**src/rtl/calc_entry_ctrl.sv**
```systemverilog
// Calculator entry sequencer: turns keyboard events into two BCD operands and an
// operator, launches the ALU, supervises completion with a timeout, and picks the display source.
module calc_entry_ctrl #(
  parameter int NDIG    = 4,
  parameter int TIMEOUT = 255
) (
  input  logic              CLK,
  input  logic              RESET,
  input  logic [3:0]        BCDKey,
  input  logic              KeyRead,
  input  logic              ALU_DONE,
  input  logic              ALU_ERR,
  input  logic [4*NDIG-1:0] RESULT,
  output logic [4*NDIG-1:0] OPA,
  output logic [4*NDIG-1:0] OPB,
  output logic [1:0]        OPCODE,
  output logic              ALU_START,
  output logic [1:0]        DISP_SEL,
  output logic              ERR
);

  localparam int OW = 4 * NDIG;
  localparam int CW = $clog2(NDIG + 1);
  localparam int TW = $clog2(TIMEOUT + 1);
  localparam logic [CW-1:0] CNT_FULL = CW'(NDIG);
  localparam logic [TW-1:0] TMO_LAST = TW'(TIMEOUT - 1);

  typedef enum logic [2:0] {
    ENT_A,
    ENT_B,
    EXEC,
    RES,
    ERRS
  } state_t;

  state_t          r_state, w_nxt_state;
  logic [OW-1:0]   r_opa, w_nxt_opa;
  logic [OW-1:0]   r_opb, w_nxt_opb;
  logic [1:0]      r_opcode, w_nxt_opcode;
  logic            r_start, w_nxt_start;
  logic [CW-1:0]   r_cnta, w_nxt_cnta;
  logic [CW-1:0]   r_cntb, w_nxt_cntb;
  logic [TW-1:0]   r_tcnt, w_nxt_tcnt;
  logic            r_key_d;

  logic            w_ev;
  logic            w_is_dig;
  logic            w_is_op;
  logic            w_is_eq;
  logic            w_is_clr;
  logic [1:0]      w_op;

  // A held key produces a single event on its rising edge
  assign w_ev     = KeyRead & ~r_key_d;
  assign w_is_dig = (BCDKey <= 4'd9);
  assign w_is_op  = (BCDKey >= 4'd10) && (BCDKey <= 4'd13);
  assign w_is_eq  = (BCDKey == 4'd14);
  assign w_is_clr = (BCDKey == 4'd15);
  // Keys 10..13 map onto opcodes 0..3
  assign w_op     = {~BCDKey[1], BCDKey[0]};

  always_ff @(posedge CLK or negedge RESET) begin
    if (!RESET) begin
      r_state  <= ENT_A;
      r_opa    <= '0;
      r_opb    <= '0;
      r_opcode <= '0;
      r_start  <= 1'b0;
      r_cnta   <= '0;
      r_cntb   <= '0;
      r_tcnt   <= '0;
      r_key_d  <= 1'b0;
    end else begin
      r_state  <= w_nxt_state;
      r_opa    <= w_nxt_opa;
      r_opb    <= w_nxt_opb;
      r_opcode <= w_nxt_opcode;
      r_start  <= w_nxt_start;
      r_cnta   <= w_nxt_cnta;
      r_cntb   <= w_nxt_cntb;
      r_tcnt   <= w_nxt_tcnt;
      r_key_d  <= KeyRead;
    end
  end

  always_comb begin
    w_nxt_state  = r_state;
    w_nxt_opa    = r_opa;
    w_nxt_opb    = r_opb;
    w_nxt_opcode = r_opcode;
    w_nxt_start  = 1'b0;
    w_nxt_cnta   = r_cnta;
    w_nxt_cntb   = r_cntb;
    w_nxt_tcnt   = r_tcnt;

    // Clear overrides everything, including a coincident ALU completion
    if (w_ev && w_is_clr) begin
      w_nxt_state  = ENT_A;
      w_nxt_opa    = '0;
      w_nxt_opb    = '0;
      w_nxt_opcode = '0;
      w_nxt_cnta   = '0;
      w_nxt_cntb   = '0;
      w_nxt_tcnt   = '0;
    end else begin
      case (r_state)
        ENT_A: begin
          if (w_ev) begin
            if (w_is_dig) begin
              if (r_cnta != CNT_FULL) begin
                w_nxt_opa  = {r_opa[OW-5:0], BCDKey};
                w_nxt_cnta = r_cnta + 1'b1;
              end
            end else if (w_is_op) begin
              w_nxt_opcode = w_op;
              w_nxt_opb    = '0;
              w_nxt_cntb   = '0;
              w_nxt_state  = ENT_B;
            end
          end
        end

        ENT_B: begin
          if (w_ev) begin
            if (w_is_dig) begin
              if (r_cntb != CNT_FULL) begin
                w_nxt_opb  = {r_opb[OW-5:0], BCDKey};
                w_nxt_cntb = r_cntb + 1'b1;
              end
            end else if (w_is_op) begin
              // Operator may only be revised before any B digit is typed
              if (r_cntb == '0) begin
                w_nxt_opcode = w_op;
              end
            end else if (w_is_eq && (r_cntb != '0)) begin
              w_nxt_start = 1'b1;
              w_nxt_tcnt  = '0;
              w_nxt_state = EXEC;
            end
          end
        end

        EXEC: begin
          if (ALU_DONE) begin
            w_nxt_state = ALU_ERR ? ERRS : RES;
          end else begin
            w_nxt_tcnt = r_tcnt + 1'b1;
            if (r_tcnt == TMO_LAST) begin
              w_nxt_state = ERRS;
            end
          end
        end

        RES: begin
          if (w_ev) begin
            if (w_is_dig) begin
              w_nxt_opa   = OW'(BCDKey);
              w_nxt_cnta  = CW'(1);
              w_nxt_opb   = '0;
              w_nxt_cntb  = '0;
              w_nxt_state = ENT_A;
            end else if (w_is_op) begin
              // Chain: previous result becomes a full-length operand A
              w_nxt_opa    = RESULT;
              w_nxt_cnta   = CNT_FULL;
              w_nxt_opcode = w_op;
              w_nxt_opb    = '0;
              w_nxt_cntb   = '0;
              w_nxt_state  = ENT_B;
            end else if (w_is_eq) begin
              w_nxt_opa   = RESULT;
              w_nxt_start = 1'b1;
              w_nxt_tcnt  = '0;
              w_nxt_state = EXEC;
            end
          end
        end

        ERRS: begin
        end

        default: begin
          w_nxt_state = ENT_A;
        end
      endcase
    end
  end

  always_comb begin
    DISP_SEL = 2'd0;
    case (r_state)
      ENT_A:   DISP_SEL = 2'd0;
      ENT_B:   DISP_SEL = 2'd1;
      EXEC:    DISP_SEL = 2'd1;
      RES:     DISP_SEL = 2'd2;
      ERRS:    DISP_SEL = 2'd3;
      default: DISP_SEL = 2'd0;
    endcase
  end

  assign OPA       = r_opa;
  assign OPB       = r_opb;
  assign OPCODE    = r_opcode;
  assign ALU_START = r_start;
  assign ERR       = (r_state == ERRS);

endmodule

```
**config.mk**
```make
export PLATFORM = asap7
export DESIGN_NAME = calc_entry_ctrl
export DESIGN_NICKNAME = d
export VERILOG_FILES = /design/src/rtl/calc_entry_ctrl.sv
export SDC_FILE = /design/constraint.sdc
export NUM_CORES = 1
export LEC_CHECK = 0
export BUFFER_PORTS_ARGS = -buffer_cell BUFx2_ASAP7_75t_R
export CORE_AREA = 1 1 12 12.2
export CORNER = BC
export DETAILED_ROUTE_END_ITERATION = 12
export DIE_AREA = 0 0 13 13.2
export GPL_ROUTABILITY_DRIVEN = 1
export RECOVER_POWER = 50
export SKIP_CTS_REPAIR_TIMING = 1
export SYNTH_ARGS = -nofsm -noshare
export SYNTH_HDL_FRONTEND = slang
export SYNTH_SLANG_ARGS = --single-unit
export TNS_END_PERCENT = 50
```
**constraint.sdc**
```tcl
# times in ps, capacitances in fF
create_clock -name CLK -period 200 [get_ports CLK]
set_input_delay 40 -clock CLK [delete_from_list [all_inputs] [get_ports CLK]]
set_output_delay 40 -clock CLK [all_outputs]
set_load 3 [all_outputs]
```
### After elaboration in Yosys (flattened, before gate mapping)

Cells that the tools add are included.

* output and inout port bits: 38
* logic and storage cells: 154
* flip-flop bits (word level): 53

* add/subtract/negate cells: 3
* eq/ne operators: 34
* mux-type cells: 84
* bitwise gates (word level): 3
* reductions and logical operators: 18
* $lt $le $gt $ge: 3

Operators with widths (count)
* 16-bit two-way mux: 17
* 3-bit two-way mux: 31
* 8-bit two-way mux: 10
* 3-bit inequality test, second input constant: 20
* 16-bit case mux with 3 select lines: 1
* 16-bit case mux with 2 select lines: 1
* 8-bit case mux with 3 select lines: 1
* 2-bit two-way mux: 8
* 3-bit case mux with 5 select lines: 1
* 6-bit AND reduction: 2
* 11-bit AND reduction: 1
* 10-bit AND reduction: 1
* 1-bit two-way mux: 9
* 3-bit case mux with 3 select lines: 1
* 3-bit nonzero test: 3
* 8-bit by 1-bit adder with 8-bit output, second input constant: 1
* 4-bit == test, second input constant: 2
* 8-bit == test, second input constant: 1
* 4-bit <= comparator, second input constant: 2
* 4-bit inequality test, second input constant: 2
* 8-bit AND reduction: 1
* 4-bit nonzero test: 2
* 7-bit AND reduction: 1
* 3-bit by 1-bit adder with 3-bit output, second input constant: 2
* 17 further kinds: 24

### Depth between registers and ports, before layout

Gate-level depths: netlist (run 1).

* word-level depth: 8
* gate-level depth with buffers: 9
* gate-level depth less buffers: 6

### Worst setup path before layout (run 1)

No wires, ideal clock.

* path kind: register to register
* start: register r_state[0]
* end: register r_opb[10], in the netlist OPB[10]
* data required time: 184.3 ps
* cell stages (with the launch flop): 9
* arrival: 207.0 ps
* path buffers: 2
* path slack: -22.7 ps
* cells stage by stage: DFFASRHQNx1 -> INVx1 -> OA211x2 -> AO221x2 -> AND2x4 -> AND2x4 -> BUFx6f -> BUFx12f -> OAI22x1

* longest elaborated chain between the ends: 3

Ends and longest elaborated chain
* start: declaration: line 36 `state_t r_state, w_nxt_state;`
* start signal: assignment: line 74 `r_state <= w_nxt_state;`
* 3-bit by 1-bit == test with 1-bit output, or another cell as far along: line 106 `case (r_state)`
* 3-bit inequality test (no source line), or another cell as far along
* 7-bit AND reduction (no source line) / 16-bit two-way mux (equally long branches)
* end signal: assignment: line 76 `r_opb <= w_nxt_opb;`
* end: declaration: line 38 `logic [OW-1:0] r_opb, w_nxt_opb;`

Parallel ways exist; a longest one is shown, timed or not.
A chain may end at the register's enable or synchronous reset.

### Worst setup path in the final report (run 1)

* start: register r_state[0]
* end: register r_cnta[1]

* longest elaborated chain between the ends: 3

Ends and longest elaborated chain
* 3-bit by 2-bit == test with 1-bit output / 3-bit zero test (equally long branches): line 106
* 4-bit inequality test (no source line), or another cell as far along
* 6-bit AND reduction (no source line) / 3-bit two-way mux (equally long branches)
* end signal: assignment: line 79 `r_cnta <= w_nxt_cnta;`
* end: declaration: line 41 `logic [CW-1:0] r_cnta, w_nxt_cnta;`

Parallel ways exist; a longest one is shown, timed or not.

==> results of run 1 <==
-- cells by family after synthesis --
kind of cell,synth area share [%]
AOI/OAI and AO/OA,26.0
DFF,43.4
xor gates and xnor gates,0.692
and+or+nand+nor,20.5
other,0.0944
buffers and inverters,9.35
-- report_power, final --
group | total (W) | internal, W | switching [W]
Clock | 0.000222 | 0.0000890 | 0.000133
Sequential | 0.000696 | 0.000584 | 0.000112
Combinational | 0.00166 | 0.000833 | 0.000827
Total | 0.00258 | 0.00151 | 0.00107
-- synthesized netlist by cell type (2+ instances only) --
cell / n
AND2x2_ASAP7_75t_R: 17
AND2x4_ASAP7_75t_R: 3
AND3x1_ASAP7_75t_R: 18
AND4x1_ASAP7_75t_R: 4
AND4x2_ASAP7_75t_R: 2
AO21x1_ASAP7_75t_R: 17
AO221x1_ASAP7_75t_R: 2
AO221x2_ASAP7_75t_R: 2
AO32x1_ASAP7_75t_R: 14
AOI21x1_ASAP7_75t_R: 6
BUFx2_ASAP7_75t_R: 10
BUFx6f_ASAP7_75t_R: 4
DFFASRHQNx1_ASAP7_75t_R: 53
INVx1_ASAP7_75t_R: 59
NAND2x1_ASAP7_75t_R: 12
NOR2x1_ASAP7_75t_R: 7
OA211x2_ASAP7_75t_R: 10
OA21x2_ASAP7_75t_R: 17
OAI21x1_ASAP7_75t_R: 14
OAI22x1_ASAP7_75t_R: 16
OR2x2_ASAP7_75t_R: 4
OR3x1_ASAP7_75t_R: 24
OR3x2_ASAP7_75t_R: 3
OR4x1_ASAP7_75t_R: 2
OR5x1_ASAP7_75t_R: 2
XOR2x2_ASAP7_75t_R: 2
-- routing by layer --
| layer | up-vias | global-route usage, % | part of all wire, % |
|---|---|---|---|
| M1 | 1465 | - | - |
| M2 | 2113 | 17.5 | 38 |
| M3 | 211 | 14.4 | 49 |
| M4 | 51 | 1.77 | 8.3 |
| M5 | 0 | 2.62 | 4.4 |
| M6 | 0 | 0 | 0 |
| M7 | - | 0 | 0 |
-- worst register-to-register path, stage delays in order (launching register included) --
cell                     delay (ps)
DFFASRHQNx1_ASAP7_75t_R          49
BUFx3_ASAP7_75t_R                19
BUFx3_ASAP7_75t_R                15
BUFx6f_ASAP7_75t_R               12
AND3x1_ASAP7_75t_R               13
OA211x2_ASAP7_75t_R              30
OA21x2_ASAP7_75t_R               18
OA22x2_ASAP7_75t_R               20
BUFx6f_ASAP7_75t_R               15
AOI21x1_ASAP7_75t_R               8
AO21x1_ASAP7_75t_R               13
-- cell type report --
| cell class | count | area share (%) |
|---|---|---|
| Timing Repair Buffer | 129 | 17.9 |
| Multi-Input combinational cell | 209 | 36.9 |
| Inverter | 59 | 4.20 |
| Sequential cell | 53 | 32.1 |
| Tie cell | 53 | 3.71 |
| Clock buffer | 6 | 1.10 |
| Clock inverter | 2 | 0.256 |
| Tap cell | 82 | 3.82 |
-- how the worst min path moves through the flow --
| stage | from | endpoint | depth (start not counted) |
|---|---|---|---|
| 2_1_floorplan | RESET | ALU_START$_DFF_PN0_ | 0 |
| 3_3_place_gp | OPB[14]$_DFFE_PN0P_ | OPB[14]$_DFFE_PN0P_ | 1 |
| 3_5_place_dp | OPB[13]$_DFFE_PN0P_ | OPB[13]$_DFFE_PN0P_ | 1 |
| 4_1_cts | RESET | OPB[13]$_DFFE_PN0P_ | 2 |
| 5_1_grt | KeyRead | r_key_d$_DFF_PN0_ | 2 |
| 6_report | KeyRead | r_key_d$_DFF_PN0_ | 2 |
-- sequential cells by signal, indices dropped and copies added (netlist names) --
register / flops
OPA: 16
OPB: 16
r_tcnt: 8
r_cnta: 3
r_cntb: 3
r_state: 3
OPCODE: 2
ALU_START: 1
r_key_d: 1
-- through the flow --
stage | worst slack (ps) | instances | hold slack [ps]
3_5_place_dp | -10.6 | 573 | 38.8
6_report | -23.9 | 593 | 7.81
3_3_place_gp | -8.14 | 573 | 38.8
4_1_cts | -45.0 | 581 | 2.21
5_1_grt | -29.7 | 593 | 5.94
2_1_floorplan | -14.1 | 386 | 23.1
==> summary by stage, run 1 <==
Synth
The library cell with the largest summed area after synthesis is DFFASRHQNx1_ASAP7_75t_R. The fraction of synthesis flops using an asynchronous set or reset pin is 100%. The number of unique standard cell types used by synthesis is 36. The sequential area share after synthesis is a little over two fifths. In the post-synthesis netlist, the biggest area contributors are DFFASRHQNx1_ASAP7_75t_R 43%, INVx1_ASAP7_75t_R 5.6%, OAI22x1_ASAP7_75t_R 5.0%.

The area fraction of the dominant cell type after synthesis is 43.4%. The count of warnings emitted by yosys is 1. After technology mapping, the gate count stands at 334. In the synthesized netlist the dominant register cell turns out to be DFFASRHQNx1_ASAP7_75t_R.

The cell area after synthesis is between 40 and 50 um^2. In this run, synthesis produced a sequential element count of 53. The synthesized area per cell is 0.139 um^2.

STA
Across the routed clock network, the largest skew measured is 3.02 ps. Derived from the worst setup path, the maximum achievable clock frequency is 4.47 GHz. Headroom to the max-slew limit came out at 70.9%. The number of max-slew violations in the final report is 0. Setup repair after global routing could not meet its margin everywhere. The setup-violating endpoint count in the final report is 51. The setup total negative slack is -640 ps. The transition at the pin with the smallest max-transition slack is 93.0 ps. The post-route clock period utilization is 112%. The number of endpoints with negative hold slack in the final report is 0.

The minimum clock period is 224 ps. In the post-route analysis, the smallest setup slack over all paths is -23.9 ps.

Clocking
The root buffer selected by CTS is BUFx4_ASAP7_75t_R. The later pin in the worst-skew pair is clocked with a latency of 45 ps. The clock slew seen by the registers of the worst setup and hold paths is ~22 ps. The clock passes through at most 2 buffers. The deepest level of the CTS H-tree is 2. CTS saw 53 sinks.

The clock tree from TritonCTS is done. The number of clock buffers inserted by TritonCTS is 5.

Layout
Cells fill 51.5% of the core in the end. The top cell types in the final layout, fill and taps aside, are 61 x BUFx2_ASAP7_75t_R, 56 x INVx1_ASAP7_75t_R, 54 x BUFx3_ASAP7_75t_R, 53 x DFFASRHQNx1_ASAP7_75t_R, 53 x TIEHIx1_ASAP7_75t_R. At the end of the flow, the number of nets in the layout was 535.

The register area is 20.1 um^2. The layout has 671 filler cells. 0 antenna diodes ended up in the layout. From synthesis to final layout, the design area changed by 35.0%. The post-route netlist has 41.5% of its cells at a drive strength greater than 1. The area taken by multi-input logic gates is 23.1 um^2. After routing the design area is 62.5 um^2.

The library cell used most frequently in the layout, excluding fill and tap cells, is BUFx2_ASAP7_75t_R.

Place
The post-place instance area is 59.5 um^2. The half-perimeter wire length after detailed placement is 800 um. The final weighted congestion in routability-driven placement is 0.550.

The number of buffers inserted by port buffering is a little over 60.

Global routing
The total overflow left after global routing is 0. Entering global routing, the biggest net connects 28 pins. Global routing consumed, over all layers together, ~7.4% of the routing resources. The via count of the first global-routing pass came to 3516. The wire length of the first global-routing pass is 1.65 mm.

Floorplanning
The initial cell density of the core is 38.2%. The height of the die is roughly 13 um. In this run the horizontal extent of the chip is 13 um. The site row count is ~40. The total die area is 172 um^2. The area of the core is between 100 and 150 um^2. Pin placement for this block handled 63 I/O pins.

Worst setup path
The worst register-to-register path has a setup slack of -24 ps. The cell depth of the worst setup path is 10. The start point of the critical path is r_state[0]$_DFFE_PN0P_. The kind of cell adding the most delay to the critical path is compound AO/OA/AOI/OAI gates.

The origin of the critical flop-to-flop path is r_state[0]$_DFFE_PN0P_. The endpoint class of the critical path is a flop. The critical path arrival is between 200 and 300 ps. At the worst endpoint, the required time is 232 ps. The endpoint of the most critical setup path is r_cnta[1]$_DFFE_PN0P_. The critical-path maximum fanout is 5.

The worst setup path is launched from a flop. For this design, the slowest cell found on the critical path is DFFASRHQNx1_ASAP7_75t_R. Walking the worst path, the cells encountered are BUFx3 -> BUFx3 -> BUFx6f -> AND3x1 -> OA211x2 -> OA21x2 -> OA22x2 -> BUFx6f -> AOI21x1 -> AO21x1. The critical register-to-register path endpoint is r_cnta[1]$_DFFE_PN0P_. The number of cells on the worst reg-to-reg path is 10.

On the worst path, the slowest cell contributes a delay of 49 ps. The critical path contains buffers and inverters numbering 4 combined. The startpoint-to-endpoint class of the critical path is reg -> reg.

Power
In this run the power density over the cells is 41200 nW/um^2. Summed over all cells, the static leakage comes to 34.8 nW. Across the VDD grid, the largest voltage drop is 18.1 mV. The total power draw is around 0.0026 W.

Routing
The first TritonRoute pass finished after 4 iterations. Dividing the detail-routed wire length by the instance count gives 1.78 um. Detailed routing placed a total of 519 um of wire on M3. Wires add up to 1.05 mm. The detailed router placed 3840 vias in this run. After detailed routing, the M4 layer carries between 80 and 90 um of wire. The initial DRC count is 95. The routed length on M2 is 400 um. Using the TritonRoute via totals, the vias-per-cell ratio works out to 6.48. The total DRC errors in the routed layout is 0. The detail route stage leaves a number of antenna-violating nets equal to 0.

Min path
The class of the tightest hold or removal check is in -> reg.

Status
The checks that failed: setup timing. The flow ran to the end, but the final reports show violations.

Flow run
Max-cap violations in this run came to 0.
(Power assumes the default switching activity.)
==> run 2, diff against run 1 <==
SKIP_CTS_REPAIR_TIMING = not set   (was 1)
==> summary by stage, run 2 (synthesized netlist as in run 1, its figures left out) <==
Status
The flow ran to the end, but the final reports show violations. The checks that failed: setup timing.

Floorplanning
The area of the core is 121 um^2 (unchanged). The die boundary width came to 13 um (unchanged). The I/O pin count was 63 (unchanged). The height of the die is 13.2 um (unchanged).

The initial cell density of the core is 38.2% (unchanged). The total die area was 172 um^2 (unchanged). The site row count was 41 (unchanged).

Routing
The remaining number of nets flagged by the antenna check after routing is 0 (unchanged). The initial DRC count is 97 (+2.1%). The detailed-routed wire length on M3 came to 533 um (+2.7%). The via total after detailed routing is 3959 (+3.1%). The routed length on M2 came to 416 um (+4.0%).

The total DRC errors in the routed layout is 0 (unchanged). The average routed wire per standard cell was 1.83 um (+2.9%). The total wire length came to 1.09 mm (+3.4%).

The detail-routed via count per cell is 6.64 (+2.6%). The wire length on M4 is 94 um (+8.0%). The number of optimization iterations in the first detailed-route pass is 3 (-1).

Worst setup path
The origin of the critical flop-to-flop path is r_state[0]$_DFFE_PN0P_. The critical-path maximum fanout is 3 (-2). The required time of the worst setup path is 160 ps (-72 ps). The reg2reg setup slack is -16 ps (+8 ps). The critical path arrival is 182 ps (-75 ps).

The depth of the worst register-to-register path is 9 (-1). The endpoint class of the critical path is a primary output. The worst setup path is launched from a flop.

The startpoint-to-endpoint class of the critical path is reg -> out. In this run the critical register-to-register path is captured at r_cnta[1]$_DFFE_PN0P_.

STA
The number of max-slew violations in the final report came to 0 (unchanged). The setup-violating endpoint count in the final report is 51 (unchanged). The setup total negative slack is -392 ps (+249 ps). The post-route clock period utilization is 111% (-1.2 points). The transition at the pin with the smallest max-transition slack was 91.9 ps (-1.15 ps). Setup repair after global routing could not meet its margin everywhere. The final critical-path setup slack is -21.5 ps (+2.35 ps). The setup skew after layout was 3.20 ps (+0.175 ps). The upper clock frequency limit is 4.51 GHz (+1.1%). The minimum clock period is 222 ps (-2.35 ps).

The number of endpoints with negative hold slack in the final report is 0 (unchanged). The worst hold slack is 7.87 ps (+0.0661 ps). The relative max-transition margin is 71.3% (+0.36 points).

Layout
The most common cell after layout, fill and taps aside is BUFx2_ASAP7_75t_R. The antenna diode instance count was 0 (unchanged). The share of the core filled with cells in the final layout is 51.7% (+0.20 points). The number of nets at the end of the flow is 538 (+0.56%). The ratio of cells with drive above 1 in the final layout is 41.8% (+0.34 points). The non-filler instance count after layout came to 596 (+0.51%). Compared with the post-synthesis result, the final layout area differs by 35.6%. In the layout the commonest cells are 61 x BUFx2_ASAP7_75t_R, 58 x BUFx3_ASAP7_75t_R, 56 x INVx1_ASAP7_75t_R, 53 x DFFASRHQNx1_ASAP7_75t_R, 53 x TIEHIx1_ASAP7_75t_R.

Clocking
The clock tree from TritonCTS is done. The deepest level of the CTS H-tree came to 2 (unchanged). The root buffer selected by CTS is BUFx4_ASAP7_75t_R.

The clock slew seen by the registers of the worst setup and hold paths came to 22 ps (about the same). The number of clock buffers inserted by TritonCTS was 5 (unchanged). The quantity of hold-fixing buffers added after cts is 0. The total clock sinks was 53 (unchanged). The clock insertion delay at the later pin of the skew report is 45 ps (about the same). The maximum number of buffers from clock root to sink came to 2 (unchanged).

Power
The reported leakage power is 35.2 nW (+0.89%). The power density over the cells is 40700 nW/um^2 (-1.2%). The largest voltage drop on the vdd net is 17.9 mV (-0.89%).

Min path
The class of the tightest hold or removal check is in -> reg. The source of the worst hold timing path is KeyRead. The path with the worst hold slack has its endpoint at r_key_d$_DFF_PN0_.

The number of instances on the worst hold path was 2 (unchanged).

Global routing
The total global routing track utilization is 7.51% (+0.13 points). The pin count of the biggest net entering global routing came to 28 (unchanged). The via count of the first global-routing pass was 3559 (+1.2%). The remaining global-route overflow came to 0 (unchanged). The wire length of the first global-routing pass was 1.68 mm (+1.6%).

Place
The post-placement setup slack came to -10.6 ps (unchanged). The final weighted congestion in routability-driven placement is 0.550 (unchanged). The half-perimeter wire length after detailed placement was 800 um (unchanged).

The placed instance count was 573 (unchanged). The number of buffers inserted by port buffering is 62 (unchanged).

Flow run
The number of max-cap violations is 0 (unchanged).
run 2: how the worst max path moves through the flow:
stage	startpoint	end	slack (ps)	cells past startpoint
2_1_floorplan	r_state[0]$_DFFE_PN0P_	OPB[10]$_DFFE_PN0P_	-14	7
3_3_place_gp	BCDKey[2]	OPA[11]$_DFFE_PN0P_	-8	7
3_5_place_dp	BCDKey[2]	OPA[12]$_DFFE_PN0P_	-11	7
4_1_cts	r_state[0]$_DFFE_PN0P_	DISP_SEL[1]	-26	6
5_1_grt	r_state[0]$_DFFE_PN0P_	DISP_SEL[1]	-29	6
6_report	r_state[0]$_DFFE_PN0P_	DISP_SEL[1]	-22	6
run 2: routing by layer:
metal	track usage, %	up-vias	part of all wire [%]
M7	0	-	0
M6	0	0	0
M5	2.62	0	4.2
M4	1.77	49	8.6
M3	14.6	244	49
M2	17.9	2193	38
M1	-	1473	-
run 2: per-stage QoR:
| stage | cell area (um^2) | power [W] |
|---|---|---|
| after floorplan | 48.9 | 0.00186 |
| after global placement | 59.5 | 0.00220 |
| after detailed placement | 59.5 | 0.00221 |
| after CTS | 61.4 | 0.00249 |
| after global routing | 62.8 | 0.00265 |
| final | 62.8 | 0.00256 |
run 2: area by class of cell:
class / instances / area [um^2]
Clock buffer: 6 / 0.685
Clock inverter: 2 / 0.160
Fill cell: 678 / 58.6
Inverter: 59 / 2.62
Multi-Input combinational cell: 210 / 23.3
Sequential cell: 53 / 20.1
Tap cell: 82 / 2.39
Tie cell: 53 / 2.32
Timing Repair Buffer: 131 / 11.3
run 2: timing repair:
action,CTS,global route
pin swaps,15,6
setup endpoints to repair,43,53
setup buffers,4,4
gates resized for setup,16,10
cloned,1,6
endpoints found under the hold margin,0,0
run 2: worst max-delay path, cell delays in order (launching register included):
cell and delay, ps:
DFFASRHQNx1_ASAP7_75t_R 49, BUFx3_ASAP7_75t_R 19, BUFx6f_ASAP7_75t_R 13, AND2x4_ASAP7_75t_R 13, AND2x4_ASAP7_75t_R 13, OR2x2_ASAP7_75t_R 17
BUFx6f_ASAP7_75t_R 13
run 2: power by group:
part	leakage (nW)	internal (W)	switching (W)
Combinational	28.6	0.000820	0.000819
Sequential	5.94	0.000584	0.000112
Clock	0.647	0.0000890	0.000133
